### src/rtl/mac_round_sched_pkg.sv
// Shared defaults and FSM encoding for the MAC-lane rounding scheduler.
package mac_round_sched_pkg;

    localparam int N_REQ_DEF = 4;
    localparam int DW_DEF    = 16;
    localparam int FRAC_DEF  = 3;

    typedef enum logic [1:0] {
        ST_IDLE  = 2'd0,
        ST_RUN   = 2'd1,
        ST_DRAIN = 2'd2
    } state_e;

endpackage

### src/rtl/round_hu_sat.sv
// Combinational round-half-up by FRAC bits with positive-overflow saturation.
module round_hu_sat #(
    parameter int DW   = 16,
    parameter int FRAC = 3
) (
    input  logic [DW-1:0] a_i,
    output logic [DW-1:0] result_o,
    output logic          sat_o
);

    localparam logic signed [DW:0] HALF    = (DW+1)'(1) << (FRAC-1);
    localparam logic signed [DW:0] MAX_POS = {2'b00, {(DW-1){1'b1}}};
    localparam logic [DW-1:0]      MAX_RND = {{(FRAC+1){1'b0}}, {(DW-1-FRAC){1'b1}}};

    logic signed [DW:0]   sum;
    logic signed [DW-1:0] shifted;

    // One guard bit: only a positive input can overflow when adding the half LSB.
    assign sum      = $signed({a_i[DW-1], a_i}) + HALF;
    assign sat_o    = sum > MAX_POS;
    assign shifted  = $signed(sum[DW-1:0]) >>> FRAC;
    assign result_o = sat_o ? MAX_RND : shifted;

endmodule

### src/rtl/mac_round_sched.sv
// Round-robin arbiter feeding a shared round/saturate unit; 1-cycle registered result.
// A grant is only offered when the output slot is empty or draining this cycle.
module mac_round_sched
    import mac_round_sched_pkg::*;
#(
    parameter int N_REQ = N_REQ_DEF,
    parameter int DW    = DW_DEF,
    parameter int FRAC  = FRAC_DEF
) (
    input  logic                     clk,
    input  logic                     rst,
    input  logic                     en,
    input  logic [N_REQ-1:0]         req_valid,
    input  logic [N_REQ*DW-1:0]      req_data,
    output logic [N_REQ-1:0]         req_ready,
    output logic                     out_valid,
    output logic [DW-1:0]            out_data,
    output logic [$clog2(N_REQ)-1:0] out_lane,
    input  logic                     out_ready,
    output logic [15:0]              sat_cnt,
    input  logic                     sat_clr,
    output logic                     busy
);

    localparam int LW = $clog2(N_REQ);

    state_e          state_q, state_d;
    logic            out_valid_q, out_valid_d;
    logic [DW-1:0]   out_data_q, out_data_d;
    logic [LW-1:0]   out_lane_q, out_lane_d;
    logic [LW-1:0]   last_grant_q, last_grant_d;
    logic [15:0]     sat_cnt_q, sat_cnt_d;

    logic            found;
    logic [LW-1:0]   gnt_idx;
    logic [LW-1:0]   cand;
    logic            slot_free;
    logic            xfer;
    logic [DW-1:0]   rnd_res;
    logic            rnd_sat;

    // Search starts one past the last winner so every lane gets a turn.
    always_comb begin
        found   = 1'b0;
        gnt_idx = '0;
        cand    = '0;
        for (int k = 1; k <= N_REQ; k++) begin
            cand = LW'((int'(last_grant_q) + k) % N_REQ);
            if (!found && req_valid[cand]) begin
                found   = 1'b1;
                gnt_idx = cand;
            end
        end
    end

    assign slot_free = !out_valid_q || out_ready;
    assign xfer      = !rst && (state_q == ST_RUN) && en && slot_free && found;

    always_comb begin
        req_ready = '0;
        if (xfer) req_ready[gnt_idx] = 1'b1;
    end

    round_hu_sat #(.DW(DW), .FRAC(FRAC)) u_round (
        .a_i      (req_data[gnt_idx*DW +: DW]),
        .result_o (rnd_res),
        .sat_o    (rnd_sat)
    );

    always_comb begin
        state_d = state_q;
        unique case (state_q)
            ST_IDLE:  if (en) state_d = ST_RUN;
            ST_RUN:   if (!en) state_d = out_valid_q ? ST_DRAIN : ST_IDLE;
            ST_DRAIN: begin
                if (en)                            state_d = ST_RUN;
                else if (!out_valid_q || out_ready) state_d = ST_IDLE;
            end
            default:  state_d = ST_IDLE;
        endcase
    end

    always_comb begin
        out_valid_d  = out_valid_q;
        out_data_d   = out_data_q;
        out_lane_d   = out_lane_q;
        last_grant_d = last_grant_q;
        sat_cnt_d    = sat_cnt_q;
        if (xfer) begin
            out_valid_d  = 1'b1;
            out_data_d   = rnd_res;
            out_lane_d   = gnt_idx;
            last_grant_d = gnt_idx;
        end else if (out_ready) begin
            out_valid_d  = 1'b0;
        end
        // Clear beats a coincident saturation; the counter sticks at all-ones.
        if (sat_clr)
            sat_cnt_d = '0;
        else if (xfer && rnd_sat && sat_cnt_q != 16'hFFFF)
            sat_cnt_d = sat_cnt_q + 16'd1;
    end

    always_ff @(posedge clk) begin
        if (rst) begin
            state_q      <= ST_IDLE;
            out_valid_q  <= 1'b0;
            out_data_q   <= '0;
            out_lane_q   <= '0;
            last_grant_q <= LW'(N_REQ-1);
            sat_cnt_q    <= '0;
        end else begin
            state_q      <= state_d;
            out_valid_q  <= out_valid_d;
            out_data_q   <= out_data_d;
            out_lane_q   <= out_lane_d;
            last_grant_q <= last_grant_d;
            sat_cnt_q    <= sat_cnt_d;
        end
    end

    assign out_valid = out_valid_q;
    assign out_data  = out_data_q;
    assign out_lane  = out_lane_q;
    assign sat_cnt   = sat_cnt_q;
    assign busy      = (state_q != ST_IDLE);

endmodule

### config.mk
export PLATFORM = asap7
export DESIGN_NAME = mac_round_sched
export DESIGN_NICKNAME = d
export VERILOG_FILES = /design/src/rtl/mac_round_sched_pkg.sv /design/src/rtl/round_hu_sat.sv /design/src/rtl/mac_round_sched.sv
export SDC_FILE = /design/constraint.sdc
export NUM_CORES = 1
export LEC_CHECK = 0
export BUFFER_PORTS_ARGS = -buffer_cell BUFx2_ASAP7_75t_R
export CORE_UTILIZATION = 50
export CORNER = TC
export CTS_CLUSTER_DIAMETER = 30
export DETAILED_ROUTE_END_ITERATION = 12
export HOLD_SLACK_MARGIN = 6.0
export PLACE_DENSITY = 0.84
export SYNTH_ARGS = -nofsm -noshare
export SYNTH_HDL_FRONTEND = slang
export SYNTH_HIERARCHICAL = 1
export SYNTH_MINIMUM_KEEP_SIZE = 0
export SYNTH_SLANG_ARGS = --single-unit
### constraint.sdc
# times in ps, capacitances in fF
create_clock -name clk -period 730 [get_ports clk]
set_input_delay 36.5 -clock clk [delete_from_list [all_inputs] [get_ports clk]]
set_output_delay 36.5 -clock clk [all_outputs]
set_load 5 [all_outputs]
## After elaboration in Yosys (flattened, before gate mapping)

Index checks and enable logic that the tools add are counted.

| storage, ports and cells | value |
|---|---|
| flip-flop bits (word level) | 39 |
| latch bits | 0 |
| bits in writable memories | 0 |
| memory bits (read-only) | 0 |
| output and inout port bits | 40 |
| memories | 0 |

| cells by class | value |
|---|---|
| $add $sub $neg | 6 |
| multipliers | 0 |
| divide/modulo/power cells | 0 |
| order comparisons | 7 |
| equality and inequality tests | 6 |
| shifts and indexed selects | 1 |
| mux-type cells | 28 |
| bitwise gates (word level) | 0 |
| reduce and logical (&&, ||, !) cells | 21 |

Operators with widths:

| cell | count |
|---|---|
| $shiftx A64 B7 Y16 | 1 |
| $mux W2 | 9 |
| $add A16 B4 Y17 const B | 1 |
| $gt A17 B16 Y1 const B | 1 |
| $add A16 B1 Y16 const B | 1 |
| $mux W16 | 1 |
| $ne A16 B16 Y1 const B | 1 |
| $lt A2 B3 Y1 const B | 5 |
| $mux W1 | 11 |
| $logic_and A1 B1 Y1 | 10 |
| $bmux W1 S2 | 4 |
| $pmux W2 S3 | 1 |
| $logic_not A1 Y1 | 5 |
| $add A2 B1 Y2 const B | 2 |
| $add A2 B2 Y2 const B | 2 |
| $mux W4 | 1 |
| $ne A2 B2 Y1 const B | 2 |
| $reduce_bool A2 Y1 | 2 |
| $ne A3 B3 Y1 const B | 1 |
| $reduce_and A3 Y1 | 1 |
| $demux W1 S2 | 1 |
| $eq A2 B1 Y1 const B | 1 |
| $eq A2 B2 Y1 const B | 1 |
| $ge A2 B1 Y1 const B | 1 |
| other kinds (3) | 3 |

## Depth between registers and ports, before layout

Gate-level depths: netlist of the first run.

| depth | value |
|---|---|
| depth after elaboration | 18 |
| depth in mapped cells | 15 |
| gate-level depth less buffers | 13 |

## Modules after synthesis

The synthesis of the first run kept the hierarchy.

By module, submodules not included:

| module | instances | cells an instance | area each (um2) | sequential area each (um2) |
|---|---|---|---|---|
| mac_round_sched | 1 | 328 | 40.270 | 11.372 |
| round_hu_sat | 1 | 47 | 5.336 | 0.000 |

## Least setup slack after synthesis of the first run

Ideal clock, no wire load.

| timing | value |
|---|---|
| path kind | flip-flop to flip-flop |
| start point | register last_grant_q[1] |
| end point | register sat_cnt_q[3], in the netlist sat_cnt[3] |
| setup time | 20.2 ps |
| arrival | 507.5 ps |
| required time | 709.8 ps |
| setup slack | 202.3 ps |
| stages on the path, launching flop included | 16 |
| period minus slack after synthesis | 527.7 ps |
| cells stage by stage | DFFHQNx1 INVx1 AND3x1 OAI21x1 BUFx2 AO211x2 OA21x2 AND4x1 BUFx6f AND2x4 NAND3x2 INVx1 AND2x2 AND5x1 AO21x1 OA211x2 |

| between the ends | value |
|---|---|
| cells in the longest elaborated chain, start to end | 18 |
| elaborated cells on any way between the ends | 32 |
| classes of those cells | add/sub: 5; order compare: 1; shift: 1; mux: 16; reduce/logical: 9 |

RTL lines:

| item | line | text |
|---|---|---|
| start, declared | mac_round_sched.sv:31 | `logic [LW-1:0] last_grant_q, last_grant_d;` |
| start signal, assigned | mac_round_sched.sv:110 | `last_grant_q <= LW'(N_REQ-1);` |
| start signal, assigned | mac_round_sched.sv:117 | `last_grant_q <= last_grant_d;` |
| $add A2 B1 Y2 | mac_round_sched.sv:48 | `cand = LW'((int'(last_grant_q) + k) % N_REQ);` |
| $bmux W1 S2 | mac_round_sched.sv:49 | `if (!found && req_valid[cand]) begin` |
| $mux W1 (not written as such) | mac_round_sched.sv:49 |  |
| $mux W1 | mac_round_sched.sv:49 |  |
| $logic_not A1 Y1 | mac_round_sched.sv:49 |  |
| $logic_and A1 B1 Y1 | mac_round_sched.sv:49 |  |
| $mux W1 | mac_round_sched.sv:49 |  |
| $logic_not A1 Y1 | mac_round_sched.sv:49 |  |
| (+2 left out) | - |  |
| $logic_not A1 Y1 | mac_round_sched.sv:49 |  |
| $logic_and A1 B1 Y1 | mac_round_sched.sv:49 |  |
| $mux W2 (*) | mac_round_sched.sv:49 |  |
| $shiftx A64 B7 Y16 (*) | mac_round_sched.sv:65 | `.a_i (req_data[gnt_idx*DW +: DW]),` |
| $add A16 B4 Y17 (*) | round_hu_sat.sv:19 | `assign sum = $signed({a_i[DW-1], a_i}) + HALF;` |
| $gt A17 B16 Y1 (*) | round_hu_sat.sv:20 | `assign sat_o = sum > MAX_POS;` |
| net rnd_sat | mac_round_sched.sv:40 | `logic rnd_sat;` |
| $logic_and A1 B1 Y1 (*) (2 in series) | mac_round_sched.sv:100 | `else if (xfer && rnd_sat && sat_cnt_q != 16'hFFFF)` |
| end signal, assigned | mac_round_sched.sv:118 | `sat_cnt_q <= sat_cnt_d;` |
| end, declared | mac_round_sched.sv:32 | `logic [15:0] sat_cnt_q, sat_cnt_d;` |

The timed path passes the listed nets; every way through them passes the cells marked *. The select of a mux whose other input is x is not followed.
A chain may end at the register's enable or synchronous reset.

## Worst setup path in the final report of the first run

| timing | value |
|---|---|
| start point | register last_grant_q[1] |
| end point | register sat_cnt_q[9], in the netlist sat_cnt[9] |

Same word-level chain as after synthesis.

==> results of run 1 <==
-- state kept, by name, indices dropped and copies added (netlist names) --
| signal | flops |
|---|---|
| last_grant_q | 2 |
| out_data | 16 |
| out_valid | 1 |
| state_q | 2 |
| sat_cnt | 16 |
| out_lane | 2 |
-- metrics by stage --
stage	utilization (%)	setup WS [ps]	cell area (µm²)	hold WS, ps	total power, mW
after CTS	61.1	114	52.4	14.2	0.148
after global routing	61.1	85.6	52.4	11.4	0.151
after global placement	60.0	118	51.5	61.1	0.114
after floorplan	-	213	44.3	31.2	0.107
final	61.1	108	52.4	14.6	0.147
after detailed placement	60.0	114	51.5	61.0	0.114
-- cell type report --
cell class	count	share of cell area, %
Sequential cell	39	21.7
Tap cell	68	3.79
Inverter	46	3.84
Multi-Input combinational cell	247	54.0
Timing Repair Buffer	109	15.3
Clock buffer	8	1.36
-- power groups by stage --
stage / Sequential, mW / Combinational [mW] / Clock (mW)
floorplan: 0.0678 / 0.0390 / 0
global placement: 0.0678 / 0.0460 / 0
detailed placement: 0.0678 / 0.0465 / 0
CTS: 0.0650 / 0.0468 / 0.0358
global route: 0.0650 / 0.0491 / 0.0374
finish: 0.0650 / 0.0468 / 0.0356
-- per-layer routing --
layer,up-vias,wire length [µm]
M5,0,58
M7,-,0
M6,0,0
M2,1977,365
M4,54,110
M1,1499,-
M3,271,438
-- path summary, 6_finish.rpt --
kind | startpoint | end | slack (ps)
setup / recovery | last_grant_q[1]$_SDFFE_PP1P_ | sat_cnt[9]$_SDFFE_PP0P_ | 108
hold / removal | out_ready | out_valid$_SDFFE_PP0P_ | 15
setup reg to reg | last_grant_q[1]$_SDFFE_PP1P_ | sat_cnt[9]$_SDFFE_PP0P_ | 108
hold reg to reg | out_lane[1]$_SDFFE_PP0P_ | out_lane[1]$_SDFFE_PP0P_ | 68
-- critical path, delay by kind of cell (launching register included) --
| kind | cells | cell delay (ps) |
|---|---|---|
| AND/OR/NAND/NOR | 5 | 211 |
| AO/OA/AOI/OAI | 6 | 174 |
| flip-flops | 1 | 76 |
| buffers and inverters | 4 | 144 |
==> impl_metrics.py, run 1 <==
metrics = {
    "final_layout": {
        "fin_cells": 517,
        "multiInputGateArea_um2": 28.3,
        "drive_gt1_share_pct": 51.2,
        "num_antenna_cells": 0,
        "layout_commonest_cell": "BUFx2",
        "register_area_um2": 11.4,
        "syn_to_final_growth_pct": 18.2,
        "fill_cells": 469,
        "fin_nets": 521,
        "layout_common_cells": "BUFx2, OA211x2, INVx1",
    },
    "timing": {
        "setup_tns_ps": 0,
        "drv_slew": 0,
        "rsz0062_at_grt": "false",
        "setup_violations": 0,
        "maxClockFrequency_mhz": 1610,
        "min_period_over_period_pct": 85.2,
        "hold_viol": 0,
        "maxSlewHeadroom_pct": 46.0,
        "skew_ps": 5.17,
        "period_minus_slack_ps": 622,
        "tightest_slew_ps": 173,
    },
    "status": {
        "status": "complete, no violations",
    },
    "min_path": {
        "worst_hold_path.num_cells": 3,
        "hold_path.class": "primary input to flip-flop",
    },
    "clock_tree": {
        "clk_pin_slew_ps": 36,
        "worstSkewPairLatency_ps": 53,
        "cts_tree": "done",
        "cts-resized-gates": 0,
        "postCtsHoldBufs": 2,
        "clk_path_buf_depth": 2,
        "post_cts.repair.setup_buffers": 0,
        "h-tree-depth": 2,
        "clock_sinks": 39,
        "numCtsBuffers": 5,
        "cts_root_buf": "BUFx2",
    },
    "power": {
        "power.leakage_nw": 46.9,
        "p_int_mw": 0.103,
        "clockPowerShare_pct": 24.1,
        "switchingPower_mw": 0.0441,
        "power_density_mw_per_mm2": 2810,
        "switching_share_pct": 29.9,
        "comb_power_share_pct": 31.8,
        "ir_worst_vdd_mv": 1.10,
        "pwr-share-seq_pct": 44.1,
    },
    "floorplan": {
        "die_area_um2": 130,
        "core_um2": 85.8,
        "initial_core_util_pct": 51.6,
        "dieWidth_um": 11.4,
        "die_y_um": 11.4,
        "io_pins": 113,
        "row_count": 34,
    },
    "placement": {
        "place.gp.congestion": 0.575,
        "dp_cells": 507,
        "hpwl_um": 755,
        "io_buffers": 104,
    },
    "logic_synthesis": {
        "ys_warn_count": 33,
        "avgSynthCellArea_um2": 0.121,
        "syn-num-nets": 438,
        "syn_area_um2": 44.3,
        "netlist_instances": 365,
    },
    "routing": {
        "dr_total_vias": 3801,
        "drtIter0Drc": 94,
        "vias_per_cell": 7.35,
        "drt-total-wl_um": 973,
        "drcViolationCount": 0,
        "postRouteAntennaNets": 0,
        "wl_per_cell_um": 1.88,
        "dr.pass1.iters": 2,
    },
    "worst_setup_path": {
        "crit_chain": "INVx1 -> OAI21x1 -> BUFx3 -> OAI21x1 -> BUFx3 -> AO21x1 -> OA21x2 -> AND4x1 -> AND2x4 -> NAND3x2 -> INVx1 -> NAND2x1 -> OR5x1 -> OAI21x1 -> OA211x2",
        "crit_top_cell": "OAI21x1",
        "slowest_delay_ps": 76,
        "endpoint_kind": "flip-flop",
        "worstPathRequired_ps": 774,
        "cpMaxStageDelayCell": "DFFHQNx1",
        "cp-start-kind": "flip-flop",
        "critPathArrivalTime_ps": 666,
        "path_class": "flip-flop to flip-flop",
        "r2r_cells": 15,
        "critPathMaxFanout": 29,
    },
    "grt": {
        "grt_max_degree": 30,
        "grt_pass1_wl_mm": 1.59,
        "grt_overflow": 0,
        "use_m3_pct": 16.1,
        "busiest_layer": "M2",
        "m2_usage_pct": 19.7,
        "grt_usage_pct": 8.88,
        "grt_pass1_vias": 3518,
        "grt_use_m4_pct": 4.18,
    },
    "run": {
        "max_cap_violations": 0,
    },
}
No activity file was read; power rests on OpenSTA's default activity.
==> run 2: changes to the inputs <==
Settings changed: CTS_BUF_LIST set to BUFx2_ASAP7_75t_R BUFx4_ASAP7_75t_R BUFx8_ASAP7_75t_R.
==> run 2 against run 1 <==
Clock skew rose by 0.45 ps. Utilization fell by 0.17 points. Via count fell by 1.1%. Sequential share of layout area rose by 0.061 points. Fmax rose by 0.28%. Sequential power barely moved. Die area did not move. Clock power fell by 15%. Critical path depth did not move. Clock-buffer cell count fell by 1. Total power fell by 3.6%. Cell count did not move. Critical path type unchanged.
==> impl_metrics.py, run 2 (synthesis gave the netlist of run 1 again) <==
metrics = {
    "power": {
        "ir_worst_vdd_mv": 0.894,
        "power_density_mw_per_mm2": 2720,
        "power.leakage_nw": 46.6,
    },
    "worst_setup_path": {
        "worstPathRequired_ps": 775,
        "r2r_cells": 15,
        "critPathArrivalTime_ps": 665,
        "endpoint_kind": "flip-flop",
        "critPathMaxFanout": 29,
        "cp-start-kind": "flip-flop",
        "path_class": "flip-flop to flip-flop",
    },
    "clock_tree": {
        "post_cts.repair.setup_buffers": 0,
        "cts_tree": "done",
        "clk_path_buf_depth": 2,
        "worstSkewPairLatency_ps": 54,
        "clock_sinks": 39,
        "h-tree-depth": 2,
        "clk_pin_slew_ps": 36,
        "cts_root_buf": "BUFx2",
        "numCtsBuffers": 5,
    },
    "timing": {
        "maxSlewHeadroom_pct": 45.4,
        "setup_violations": 0,
        "hold_viol": 0,
        "rsz0062_at_grt": "false",
        "period_minus_slack_ps": 620,
        "skew_ps": 5.63,
        "tightest_slew_ps": 175,
        "fin_hold_ws_ps": 14.2,
        "min_period_over_period_pct": 84.9,
        "setup_tns_ps": 0,
        "maxClockFrequency_mhz": 1610,
        "drv_slew": 0,
    },
    "floorplan": {
        "initial_core_util_pct": 51.6,
        "row_count": 34,
        "io_pins": 113,
        "core_um2": 85.8,
        "die_area_um2": 130,
        "die_y_um": 11.4,
        "dieWidth_um": 11.4,
    },
    "routing": {
        "dr_total_vias": 3760,
        "drtIter0Drc": 114,
        "drcViolationCount": 0,
        "drt-total-wl_um": 969,
        "vias_per_cell": 7.27,
        "wl_per_cell_um": 1.87,
        "postRouteAntennaNets": 0,
        "dr.pass1.iters": 3,
    },
    "final_layout": {
        "fin_area_um2": 52.2,
        "fin_nets": 521,
        "layout_commonest_cell": "BUFx2",
        "syn_to_final_growth_pct": 17.9,
        "layout_common_cells": "BUFx2, OA211x2, INVx1",
        "num_antenna_cells": 0,
        "drive_gt1_share_pct": 51.2,
    },
    "grt": {
        "grt_max_degree": 30,
        "grt_usage_pct": 8.83,
        "grt_pass1_wl_mm": 1.58,
        "grt_pass1_vias": 3503,
        "grt_overflow": 0,
    },
    "placement": {
        "io_buffers": 104,
        "hpwl_um": 755,
        "placed_area_um2": 51.5,
        "place.gp.congestion": 0.575,
    },
    "min_path": {
        "worst_hold_path.num_cells": 3,
        "hold_path.class": "primary input to flip-flop",
    },
    "run": {
        "max_cap_violations": 0,
    },
    "status": {
        "status": "complete, no violations",
    },
}
-- run 2: cell types whose count changed in the layout (fill, tap and decap cells not counted) --
cell / delta
BUFx10: -1
INVx2: +1
-- run 2: cell type report --
cell class	instances	area (µm²)
fill	467	33.5
multi-input combinational	247	28.3
sequential	39	11.4
timing repair buffer	109	7.99
inverter	46	2.01
tap	68	1.98
clock buffer	7	0.510
clock inverter	1	0.0583
-- run 2: path summary, 6_finish.rpt --
kind                             end  slack, ps                    startpoint
max          sat_cnt[9]$_SDFFE_PP0P_        110  last_grant_q[1]$_SDFFE_PP1P_
max reg2reg  sat_cnt[9]$_SDFFE_PP0P_        110  last_grant_q[1]$_SDFFE_PP1P_
min           out_valid$_SDFFE_PP0P_         14                     out_ready
min reg2reg  state_q[1]$_SDFFE_PP0P_         68        out_valid$_SDFFE_PP0P_
-- run 2: critical path: stages (launching register included) --
cell and delay [ps]:
DFFHQNx1 77, INVx1 27, OAI21x1 13, BUFx3 38, OAI21x1 60, BUFx3 56, AO21x1 28, OA21x2 28
AND4x1 60, AND2x4 35, NAND3x2 27, INVx1 23, NAND2x1 27, OR5x1 61, OAI21x1 14, OA211x2 30
-- run 2: report_power, final --
group	switching, mW	total (mW)	leakage (nW)	internal [mW]
Clock	0.0203	0.0303	0.529	0.0100
Sequential	0.000648	0.0650	8.57	0.0643
Combinational	0.0232	0.0468	37.5	0.0235
-- run 2: metrics by stage --
step                      instances  utilization (%)  total power, mW  worst slack, ps
after floorplan                 365                -            0.107              213
after global placement          507             60.0            0.114              118
after detailed placement        507             60.0            0.114              114
after CTS                       517             60.9            0.142              115
after global routing            517             60.9            0.146             87.2
final                           517             60.9            0.142              110
-- run 2: timing repair --
action / in CTS / in global routing
resized for setup: 0 / 0
endpoints found under the hold margin: 2 / 0
hold buffers: 2 / 0
-- run 2: metal layers --
| metal | up-vias | GRT usage (%) | routed length [µm] |
|---|---|---|---|
| M7 | - | 0 | 0 |
| M6 | 0 | 0 | 0 |
| M5 | 0 | 3.70 | 58 |
| M4 | 54 | 4.12 | 115 |
| M3 | 256 | 15.9 | 430 |
| M2 | 1951 | 19.8 | 364 |
| M1 | 1499 | - | - |
